`src/rtl/atm_txn_ctrl.sv`:
```
// ATM transaction controller: card/PIN gate, staged deposit and withdraw, one-cycle dispense.
// Optional inactivity timeout is built only when ATM_TIMEOUT_EN is defined.
module atm_txn_ctrl #(
  parameter int unsigned STEP_AMT    = 100,
  parameter int unsigned MAX_BAL     = 50000,
  parameter int unsigned TIMEOUT_CYC = 1000
) (
  input  logic        clk,
  input  logic        rst,
  input  logic        card_in,
  input  logic        pin_ok,
  input  logic        up_button,
  input  logic        down_button,
  input  logic        confirm,
  input  logic        cancel,
  output logic [15:0] balance,
  output logic [15:0] pending,
  output logic        dispense,
  output logic        err,
  output logic [2:0]  state
);

  typedef enum logic [2:0] {
    StIdle = 3'd0,
    StAuth = 3'd1,
    StMenu = 3'd2,
    StDep  = 3'd3,
    StWdr  = 3'd4,
    StDisp = 3'd5
  } state_e;

  localparam logic [15:0] Step  = 16'(STEP_AMT);
  localparam logic [16:0] StepW = 17'(STEP_AMT);
  localparam logic [16:0] MaxW  = 17'(MAX_BAL);

  state_e      state_q;
  logic [15:0] balance_q, pending_q;
  logic        err_q;
  logic        card_q, up_q, down_q, confirm_q, cancel_q;
  logic        card_rise, up_p, down_p, confirm_p, cancel_p;
  logic [16:0] dep_sum, wdr_sum;
  logic        dep_ok, wdr_ok;
  logic        tmo_fire;

  assign card_rise = card_in & ~card_q;
  assign up_p      = up_button & ~up_q;
  assign down_p    = down_button & ~down_q;
  assign confirm_p = confirm & ~confirm_q;
  assign cancel_p  = cancel & ~cancel_q;

  // Limit checks carried one bit wider so the sums can never wrap.
  assign dep_sum = {1'b0, balance_q} + {1'b0, pending_q} + StepW;
  assign dep_ok  = (dep_sum <= MaxW);
  assign wdr_sum = {1'b0, pending_q} + StepW;
  assign wdr_ok  = (wdr_sum <= {1'b0, balance_q});

`ifdef ATM_TIMEOUT_EN
  localparam int unsigned TmoW = $clog2(TIMEOUT_CYC + 1);

  logic [TmoW-1:0] tmo_q, tmo_cur;
  state_e          last_q;
  logic            tmo_idle;

  // A state change restarts the count, so the entry cycle counts as idle cycle one.
  assign tmo_idle = (state_q inside {StAuth, StMenu, StDep, StWdr}) &&
                    !(up_p || down_p || confirm_p || cancel_p);
  assign tmo_cur  = (state_q != last_q) ? '0 : tmo_q;
  assign tmo_fire = tmo_idle && ((32'(tmo_cur) + 32'd1) >= TIMEOUT_CYC);

  always_ff @(posedge clk or negedge rst) begin
    if (!rst) begin
      tmo_q  <= '0;
      last_q <= StIdle;
    end else begin
      last_q <= state_q;
      tmo_q  <= tmo_idle ? tmo_cur + 1'b1 : '0;
    end
  end
`else
  assign tmo_fire = 1'b0;
`endif

  always_ff @(posedge clk or negedge rst) begin
    if (!rst) begin
      state_q   <= StIdle;
      balance_q <= '0;
      pending_q <= '0;
      err_q     <= 1'b0;
      card_q    <= 1'b0;
      up_q      <= 1'b0;
      down_q    <= 1'b0;
      confirm_q <= 1'b0;
      cancel_q  <= 1'b0;
    end else begin
      card_q    <= card_in;
      up_q      <= up_button;
      down_q    <= down_button;
      confirm_q <= confirm;
      cancel_q  <= cancel;
      err_q     <= 1'b0;
      if (state_q != StIdle && !card_in) begin
        state_q   <= StIdle;
        pending_q <= '0;
      end else if (tmo_fire) begin
        state_q   <= StIdle;
        pending_q <= '0;
        err_q     <= 1'b1;
      end else begin
        unique case (state_q)
          StIdle: if (card_rise) state_q <= StAuth;
          StAuth: if (pin_ok) state_q <= StMenu;
          StMenu: begin
            if (up_p && !down_p) begin
              state_q   <= StDep;
              pending_q <= Step;
            end else if (down_p && !up_p) begin
              if (balance_q < Step) begin
                err_q <= 1'b1;
              end else begin
                state_q   <= StWdr;
                pending_q <= Step;
              end
            end
          end
          StDep: begin
            if (cancel_p) begin
              state_q   <= StMenu;
              pending_q <= '0;
            end else if (confirm_p) begin
              state_q   <= StMenu;
              balance_q <= balance_q + pending_q;
              pending_q <= '0;
            end else if (up_p) begin
              if (dep_ok) pending_q <= pending_q + Step;
              else        err_q     <= 1'b1;
            end
          end
          StWdr: begin
            if (cancel_p) begin
              state_q   <= StMenu;
              pending_q <= '0;
            end else if (confirm_p) begin
              if (pending_q == '0) begin
                state_q <= StMenu;
              end else begin
                state_q   <= StDisp;
                balance_q <= balance_q - pending_q;
              end
            end else if (down_p) begin
              if (wdr_ok) pending_q <= pending_q + Step;
              else        err_q     <= 1'b1;
            end
          end
          StDisp: begin
            state_q   <= StMenu;
            pending_q <= '0;
          end
          default: begin
            state_q   <= StIdle;
            pending_q <= '0;
          end
        endcase
      end
    end
  end

  assign balance  = balance_q;
  assign pending  = pending_q;
  assign err      = err_q;
  assign state    = state_q;
  assign dispense = (state_q == StDisp);

endmodule

```
`config.mk`:
```
export PLATFORM = ihp-sg13g2
export DESIGN_NAME = atm_txn_ctrl
export DESIGN_NICKNAME = d
export VERILOG_FILES = /design/src/rtl/atm_txn_ctrl.sv
export SDC_FILE = /design/constraint.sdc
export NUM_CORES = 1
export LEC_CHECK = 0
export ABC_AREA = 0
export BUFFER_PORTS_ARGS = -buffer_cell sg13g2_buf_2
export CAP_MARGIN = 20
export CORE_UTILIZATION = 25
export CTS_CLUSTER_DIAMETER = 80
export CTS_CLUSTER_SIZE = 7
export DETAILED_ROUTE_END_ITERATION = 12
export SYNTH_ARGS = -nofsm -noshare
export SYNTH_HDL_FRONTEND = slang
export SYNTH_SLANG_ARGS = --single-unit
```
`constraint.sdc`:
```
create_clock -name clk -period 4.65 [get_ports clk]
set_input_delay 0.2325 -clock clk [delete_from_list [all_inputs] [get_ports clk]]
set_output_delay 0.2325 -clock clk [all_outputs]
set_load 0.01 [all_outputs]
```
==> impl_metrics.yaml, run 1 <==
worst_setup_path:
  crit_required_ps: 4680
  arrival_ps: 3120
  timing.rr.end: "pending[10]"
  timing.reg2reg.setup_slack_ps: 1560
  critical_path.max_fanout: 8
  worstSetupStartpointType: "flip-flop"
  crit-reg2reg-launch: "pending[2]"
  critical_path_class: "flip-flop to flip-flop"
  endpoint_kind: "flip-flop"
  worstRegToRegCells: 14
synth:
  netlist_instances: 712
  synth_area_mm2: 0.00849
  seq_area_frac_synth_pct: 22.5
  ys_top_cells_by_area: "sg13g2_dfrbpq_1 23%, sg13g2_o21ai_1 10%, sg13g2_xnor2_1 7.9%"
  yosys_most_used_dff: "sg13g2_dfrbpq_1"
  synth.lib_cells_used.distinct: 35
  postSynthAreaPerCell_um2: 11.9
  post-synth-top-area-fraction_pct: 22.5
  synthesis.yosys.warnings: 1
  synth_top_area_cell: "sg13g2_dfrbpq_1"
  synth_seq_cells: 39
grt:
  grt_pass1_vias: 4943
  grt_start_max_net_pins: 9
  globalRouteOverflowTotal: 0
  first_pass_grt_wire_length_um: 31500
  grt_antenna_before_repair: 0
  grt_usage_pct: 5.46
route:
  detail_route.iter0.violations: 297
  via_count: 5028
  route.metal4.wl_um: 589
  post_dr_vias_cell: 6.61
  finalWirelength_um: 19800
  drc: 0
  detailroute.wirelength.metal3_um: 9050
  ant_nets: 0
  firstDrtPassIters: 4
  wl_per_cell_um: 26.0
  metal2Wirelength_um: 10100
finish:
  final-seq-area_mm2: 0.00191
  layout-drive-gt1-share_pct: 7.62
  areaGrowthSynthToFinish_pct: 4.70
  layout.cells.most_common_list: "98 x sg13g2_o21ai_1, 90 x sg13g2_nor2_1, 66 x sg13g2_nand2_1"
  mostFrequentLayoutCell: "sg13g2_o21ai_1"
  finalNetCount: 770
  antenna_cells: 0
  fillerInstances: 2393
  area_of_the_multi_input_gates_mm2: 0.00576
timing:
  clock-skew-final_ps: 4.24
  hold_violations: 0
  rsz0062_at_grt: "false"
  worst_pin_slew_ps: 402
  fin_ws_ps: 1560
  fin_crit_ps: 3090
  drv_slew: 0
  fmax_mhz: 324
  finalSetupViolations: 0
  hold-worst-slack_ps: 157
  slew_headroom_pct: 84.0
  setup_total_negative_slack_ps: 0
  max_fanout_violation_count: 0
  timing.final.crit_share_pct: 66.4
clock_network:
  post_cts_resize_count: 0
  htree_num_levels: 3
  numCtsBuffers: 9
  tritoncts_clock_tree: "built"
  postCtsSetupRepairBufs: 0
  clkSinkCount: 39
  max-clock-path-buffers: 2
  clock_tree.root_cell: "sg13g2_buf_8"
  insertion_delay_ps: 170
  cts.hold.buffers_added: 0
  clock_edge_transition_at_the_registers_on_the_reported_setup_and_hold_paths_ps: 30
worst_hold_path:
  holdPathEnd: "confirm_q"
  min_path_type: "primary input to flip-flop"
  min_path_cells: 1
  hold_path_startpoint: "confirm"
placed_design:
  hpwlAfterDp_um: 16200
  place_worst_setup_slack_ps: 1610
  port-buffer-count: 42
  globalplace.congestion: 0.485
floorplanning:
  core_region_area_mm2: 0.0334
  die_w_um: 219
  start_util_pct: 25.5
  floorplan.die_area_mm2: 0.0481
  die-height_um: 219
  pin_count: 45
  std_cell_rows: 48
  num_tap_cells: 0
run:
  maxCapViolations: 0
pwr:
  max-vdd-ir-drop_v: 0.00490
  power_per_cell_area_mw_per_mm2: 234
  total_leakage_power_nw: 1540
status:
  result_of_the_run: "finished, final reports clean"
[final cells by class]
class                      instances  share of cell area, %
multi-input combinational        578                   64.8
sequential                        39                   21.5
timing repair buffer             103                   9.27
clock buffer                       9                   2.39
inverter                          29                   1.80
tie                                2                  0.163
clock inverter                     1                 0.0612
[metal layers]
metal	share of wire [%]	global-route usage [%]
Metal2	51	13.2
Metal3	46	8.95
Metal4	3.0	0.0824
Metal5	0.035	0
[metrics by stage]
stage / cells / utilization, % / cell area [µm²] / power [mW]
5_1_grt: 761 / 26.6 / 8890 / 2.24
3_5_place_dp: 751 / 26.0 / 8670 / 1.83
4_1_cts: 761 / 26.6 / 8890 / 2.08
6_report: 761 / 26.6 / 8890 / 2.08
2_1_floorplan: 713 / - / 8500 / 1.57
3_3_place_gp: 751 / 26.0 / 8670 / 1.82
[sequential cells by signal, indices dropped and copies added (netlist names)]
register   flops
err            1
confirm_q      1
balance       16
up_q           1
state          3
card_q         1
pending       14
cancel_q       1
down_q         1
[kinds of logic (layout without fill, tap and decap cells)]
family / after synthesis / in the layout / synth area share [%]
other: 1 / 2 / 0.0855
buffers and inverters: 94 / 142 / 9.53
muxes: 7 / 7 / 1.50
and+or+nand+nor: 313 / 313 / 32.3
DFF: 39 / 39 / 22.5
xor gates and xnor gates: 62 / 62 / 10.6
AOI/OAI and AO/OA: 196 / 196 / 23.5
[power breakdown]
part | total, mW | internal, mW | switching (mW)
combinational | 1.25 | 0.505 | 0.747
sequential | 0.586 | 0.527 | 0.0588
clock | 0.241 | 0.143 | 0.0968
[Yosys cell counts (2+ instances only)]
library cell / count
sg13g2_inv_1: 28
sg13g2_nor4_1: 7
sg13g2_xnor2_1: 46
sg13g2_or3_1: 5
sg13g2_and2_1: 15
sg13g2_or4_1: 5
sg13g2_mux2_1: 7
sg13g2_nand4_1: 6
sg13g2_dfrbpq_1: 39
sg13g2_nor3_1: 20
sg13g2_a21o_1: 13
sg13g2_nor2b_1: 14
sg13g2_and3_1: 8
sg13g2_nand2b_1: 22
sg13g2_buf_4: 8
sg13g2_buf_1: 39
sg13g2_nor4_2: 2
sg13g2_xor2_1: 16
sg13g2_nand2b_2: 2
sg13g2_buf_2: 12
sg13g2_a21oi_1: 46
sg13g2_nand3b_1: 5
sg13g2_a22oi_1: 11
sg13g2_o21ai_1: 98
sg13g2_nand3_1: 29
sg13g2_buf_8: 6
sg13g2_and4_1: 4
sg13g2_a221oi_1: 28
sg13g2_nor2_1: 90
sg13g2_or2_1: 11
sg13g2_nand2_1: 66
[worst max path at each step]
stage               startpoint           to  slack, ps  depth (start not counted)
floorplan           pending[3]  pending[12]       2290                         19
global placement    pending[2]  pending[10]       1630                         14
detailed placement  pending[6]  pending[10]       1610                         15
CTS                 pending[6]  pending[10]       1580                         15
global route        pending[4]  pending[10]       1310                         14
finish              pending[2]  pending[10]       1560                         14
[critical path, cell delays in order (launching register included)]
cell             delay [ps]
sg13g2_dfrbpq_1         250
sg13g2_and3_1           220
sg13g2_o21ai_1          230
sg13g2_nor4_2           400
sg13g2_and2_1           240
sg13g2_mux2_1           130
sg13g2_o21ai_1           60
sg13g2_a221oi_1         130
sg13g2_nand3b_1         120
sg13g2_o21ai_1          180
sg13g2_a21o_1           150
sg13g2_nand4_1          290
sg13g2_nand2b_2         260
sg13g2_buf_1            170
sg13g2_o21ai_1          130
Power figures use the tool's default switching activity.
==> inputs of run 2 (changes only) <==
- clock period: 4.65 -> 2.88 ns (I/O delays scaled with it)
==> run 2 against run 1 <==
  * Count of clock-buffer cells in the layout unchanged
  * Sequential power up 62%
  * Wire length up 2.2%
  * Die area unchanged
  * Flip-flop and latch count unchanged
  * Critical path depth unchanged
  * Worst hold slack worse by 86 ps
  * Clock power up 58%
  * Setup slack worse by 1400 ps
  * Largest cell class unchanged
  * Largest power group unchanged
==> impl_metrics.yaml, run 2 (synthesized netlist as in run 1, its figures left out) <==
status:
  result_of_the_run: "finished, final reports clean"
finish:
  postLayoutCellArea_mm2: 0.00905
  final_cell_count_no_fill: 781
  antenna_cells: 0
  areaGrowthSynthToFinish_pct: 6.65
  layout.cells.most_common_list: "98 x sg13g2_o21ai_1, 90 x sg13g2_nor2_1, 73 x sg13g2_buf_1"
  number_of_flip_flops_in_the_largest_register: 16
  layout-drive-gt1-share_pct: 8.45
  mostFrequentLayoutCell: "sg13g2_o21ai_1"
  finalNetCount: 790
route:
  firstDrtPassIters: 5
  metal2Wirelength_um: 10300
  wl_per_cell_um: 25.9
  via_count: 5113
  post_dr_vias_cell: 6.55
  drc: 0
  detail_route.iter0.violations: 396
  finalWirelength_um: 20200
  route.metal4.wl_um: 763
  detailroute.wirelength.metal3_um: 9170
  ant_nets: 0
pwr:
  switchingPower_mw: 1.48
  comb_power_share_pct: 61.1
  power.internal_mw: 1.93
  power_frac_clock_pct: 11.1
  pwr-share-seq_pct: 27.7
  max-vdd-ir-drop_v: 0.00639
  power_per_cell_area_mw_per_mm2: 377
  power_switching_share_pct: 43.3
  total_leakage_power_nw: 1530
placed_design:
  placed_cell_area_mm2: 0.00878
  globalplace.congestion: 0.477
  place.detailed.instances: 764
  port-buffer-count: 42
  hpwlAfterDp_um: 16300
worst_setup_path:
  crit-reg2reg-launch: "pending[4]"
  timing.critical_path.from: "pending[4]"
  worstSetupStartpointType: "flip-flop"
  critical_path_class: "flip-flop to flip-flop"
  endpoint_kind: "flip-flop"
  crit_required_ps: 2920
  arrival_ps: 2740
  worstRegToRegCells: 14
  critical_path.max_fanout: 8
timing:
  fmax_mhz: 370
  worst_pin_slew_ps: 328
  finalSetupViolations: 0
  clock-skew-final_ps: 5.08
  slew_headroom_pct: 86.9
  rsz0062_at_grt: "false"
  timing.final.crit_share_pct: 93.8
  fin_crit_ps: 2700
  max_fanout_violation_count: 0
  drv_slew: 0
  setup_total_negative_slack_ps: 0
  hold_violations: 0
clock_network:
  clkSinkCount: 39
  numCtsBuffers: 9
  max-clock-path-buffers: 2
  clock_edge_transition_at_the_registers_on_the_reported_setup_and_hold_paths_ps: 30
  insertion_delay_ps: 170
  htree_num_levels: 3
  clock_tree.root_cell: "sg13g2_buf_8"
  tritoncts_clock_tree: "built"
grt:
  grt_usage_pct: 5.57
  globalRouteOverflowTotal: 0
  grt_pass1_vias: 4918
  first_pass_grt_wire_length_um: 31900
  grt_antenna_before_repair: 0
  grt_start_max_net_pins: 9
floorplanning:
  core_region_area_mm2: 0.0334
  num_tap_cells: 0
  die_w_um: 219
  die-height_um: 219
  start_util_pct: 25.5
  pin_count: 45
  std_cell_rows: 48
  floorplan.die_area_mm2: 0.0481
worst_hold_path:
  hold_path_startpoint: "down_button"
  min_path_type: "primary input to flip-flop"
  min_path_cells: 1
run:
  maxCapViolations: 0
[run 2: routing by layer]
layer	track usage (%)	part of all wire, %
Metal4	0	3.8
Metal2	13.9	51
Metal3	8.87	45
Metal5	0	0.069
[run 2: timing repair]
action | CTS | global route
gates resized for setup | 0 | 1
endpoints found under the setup margin | 0 | 14
setup buffers | 0 | 7
hold buffers | 0 | 0
[run 2: per-stage QoR]
step	utilization, %	setup WS, ps	hold slack (ps)	total power [mW]
floorplan	-	523	176	2.53
finish	27.1	180	70.7	3.41
global route	27.1	2.87	57.0	3.69
detailed placement	26.3	145	228	3.00
CTS	27.0	106	63.6	3.38
global placement	26.3	160	226	2.96
[run 2: cell type report]
cell class / instances / area (µm²)
clock buffer: 9 / 212
timing repair buffer: 123 / 989
multi-input combinational: 578 / 5760
fill: 2410 / 24300
sequential: 39 / 1910
clock inverter: 1 / 5.44
inverter: 29 / 160
tie: 2 / 14.5
[run 2: worst max-delay path: stages (launching register included)]
cell and delay, ps:
sg13g2_dfrbpq_1 270, sg13g2_buf_1 170, sg13g2_or3_1 200, sg13g2_a21oi_1 90, sg13g2_nor3_1 130, sg13g2_a221oi_1 70, sg13g2_a221oi_1 240, sg13g2_a221oi_1 190
sg13g2_o21ai_1 250, sg13g2_a21o_1 180, sg13g2_nand3b_1 180, sg13g2_nand3_1 170, sg13g2_a221oi_1 120, sg13g2_nor4_1 210, sg13g2_nand3_1 90
[run 2: power groups by stage]
stage	Combinational [mW]	Clock (mW)	Sequential (mW)
after floorplan	1.63	0	0.906
after global placement	2.01	0	0.951
after detailed placement	2.04	0	0.953
after CTS	2.05	0.384	0.947
after global routing	2.32	0.406	0.961
final	2.09	0.380	0.947
[run 2: path summary, 6_finish.rpt]
check | to | slack (ps)
worst min register to register | balance[1] | 230
worst max-delay path | balance[15] | 180
max in group asynchronous | pending[11] | 1920
min in group asynchronous | state[2] | 180
worst min-delay path | down_q | 70
worst max register to register | balance[15] | 180
==> inputs of run 3 (changes only) <==
- CELL_PAD_IN_SITES_DETAIL_PLACEMENT: unset -> 0
- CELL_PAD_IN_SITES_GLOBAL_PLACEMENT: unset -> 2
- PLACE_DENSITY_LB_ADDON: unset -> 0.1
- clock period: 2.88 -> 2.7 ns (I/O delays scaled with it)
==> run 3 against run 2 <==
  * Count of clock-buffer cells in the layout is the same
  * Flip-flop and latch count unchanged
  * Clock skew grew 1.4 ps
  * Setup slack better by 52 ps
  * Clock power is 12% higher
  * Wire length increased by 26%
  * Worst hold slack got worse by 25 ps
  * Final cell count is 6.3% higher
  * Fmax is 9.4% higher
  * Combinational power grew 17%
  * Critical endpoint is now balance[14]
  * Largest cell class unchanged
  * Largest power group unchanged
==> impl_metrics.yaml, run 3 (synthesized netlist as in run 1, its figures left out) <==
status:
  result_of_the_run: "finished, final reports clean"
finish:
  area_of_the_multi_input_gates_mm2: 0.00579
  mostFrequentLayoutCell: "sg13g2_buf_1"
  final-seq-area_mm2: 0.00193
  fillerInstances: 2388
  number_of_flip_flops_in_the_largest_register: 16
  antenna_cells: 0
  layout.cells.most_common_list: "115 x sg13g2_buf_1, 98 x sg13g2_o21ai_1, 90 x sg13g2_nor2_1"
  finalNetCount: 839
  areaGrowthSynthToFinish_pct: 12.0
  finish.utilization_pct: 28.5
  layout-drive-gt1-share_pct: 10.5
route:
  finalWirelength_um: 25500
  detailroute.wirelength.metal3_um: 11200
  detail_route.iter0.violations: 356
  wl_per_cell_um: 30.7
  firstDrtPassIters: 6
  route.metal4.wl_um: 743
  drc: 0
  post_dr_vias_cell: 6.39
  metal2Wirelength_um: 13600
  ant_nets: 0
  via_count: 5304
clock_network:
  clkSinkCount: 39
  numCtsBuffers: 9
  tritoncts_clock_tree: "built"
  max-clock-path-buffers: 2
  clock_edge_transition_at_the_registers_on_the_reported_setup_and_hold_paths_ps: 30
  clock_tree.root_cell: "sg13g2_buf_8"
  htree_num_levels: 3
  cts.hold.buffers_added: 0
  insertion_delay_ps: 190
pwr:
  max-vdd-ir-drop_v: 0.0111
  report.power.total_mw: 3.88
  total_leakage_power_nw: 1510
  power_per_cell_area_mw_per_mm2: 408
grt:
  grt_pass1_vias: 5347
  grt_start_max_net_pins: 9
  globalRoute.busiestLayer: "Metal2"
  metal2_use_gr_pct: 17.5
  grt_antenna_before_repair: 0
  globalRoutemetal4Util_pct: 0.201
  globalRouteOverflowTotal: 0
  metal3_use_gr_pct: 11.0
  grt_usage_pct: 7.01
  first_pass_grt_wire_length_um: 37900
floorplanning:
  die_w_um: 219
  core_region_area_mm2: 0.0334
  pin_count: 45
  die-height_um: 219
  num_tap_cells: 0
  start_util_pct: 25.5
  floorplan.die_area_mm2: 0.0481
  std_cell_rows: 48
timing:
  finalSetupViolations: 0
  setup_total_negative_slack_ps: 0
  worst_pin_slew_ps: 357
  fmax_mhz: 405
  timing.final.crit_share_pct: 91.4
  fin_crit_ps: 2470
  clock-skew-final_ps: 6.48
  max_fanout_violation_count: 0
  drv_slew: 0
  hold_violations: 0
  slew_headroom_pct: 85.7
worst_hold_path:
  min_path_type: "primary input to flip-flop"
placed_design:
  hpwlAfterDp_um: 20700
  globalplace.congestion: 0.472
  port-buffer-count: 42
worst_setup_path:
  critical_path.max_fanout: 8
  arrival_ps: 2520
  worstSetupStartpointType: "flip-flop"
  critical_path_class: "flip-flop to flip-flop"
  crit_required_ps: 2760
  endpoint_kind: "flip-flop"
run:
  maxCapViolations: 0
## run 3: power by group
part	switching, mW	total, mW	internal, mW
sequential	0.104	1.02	0.913
clock	0.178	0.425	0.246
combinational	1.45	2.44	0.995
total	1.73	3.88	2.15
## run 3: final timing paths
| kind | end | start | slack, ps | depth (start not counted) |
|---|---|---|---|---|
| max in group asynchronous | balance[8] | rst | 1840 | 3 |
| min reg2reg | balance[0] | balance[0] | 230 | 0 |
| max reg2reg | balance[14] | state[0] | 230 | 16 |
| min in group asynchronous | balance[13] | rst | 190 | 1 |
| min | confirm_q | confirm | 50 | 1 |
| max | balance[14] | state[0] | 230 | 16 |
## run 3: critical path: stages (launching register included)
cell	delay (ps)
sg13g2_dfrbpq_1	270
sg13g2_nand2b_1	110
sg13g2_o21ai_1	80
sg13g2_a221oi_1	190
sg13g2_a221oi_1	120
sg13g2_buf_1	120
sg13g2_a221oi_1	230
sg13g2_a221oi_1	120
sg13g2_buf_2	120
sg13g2_o21ai_1	150
sg13g2_a21o_1	160
sg13g2_nand3b_1	170
sg13g2_nand3_1	110
sg13g2_buf_1	100
sg13g2_nand3_1	80
sg13g2_a21oi_1	120
sg13g2_xnor2_1	100
## run 3: repair_timing
item,4_1_cts,5_1_grt
pin swaps,1,19
setup buffers,2,20
setup endpoints to repair,7,27
resized for setup,0,21
## run 3: stage by stage
step | setup slack [ps] | std cells | hold slack, ps | instance area [µm²]
final | 232 | 830 | 46.2 | 9510
after global routing | -3.44 | 830 | 23.6 | 9510
after CTS | 0.250 | 810 | 28.1 | 9280
after detailed placement | -29.6 | 798 | 225 | 9040
after global placement | -13.7 | 798 | 223 | 9040
after floorplan | 343 | 713 | 167 | 8500
## run 3: cell type report
type / instances / area share (%)
tie cells: 2 / 0.153
repair buffers: 172 / 14.7
clock inverters: 1 / 0.0573
clock buffers: 9 / 2.23
multi-input cells: 578 / 60.9
flip-flops and latches: 39 / 20.2
inverters: 29 / 1.70
## run 3: layer usage
layer	share of wire (%)	up-vias
Metal5	0	-
Metal3	44	112
Metal2	53	2474
Metal4	2.9	0
Metal1	-	2718
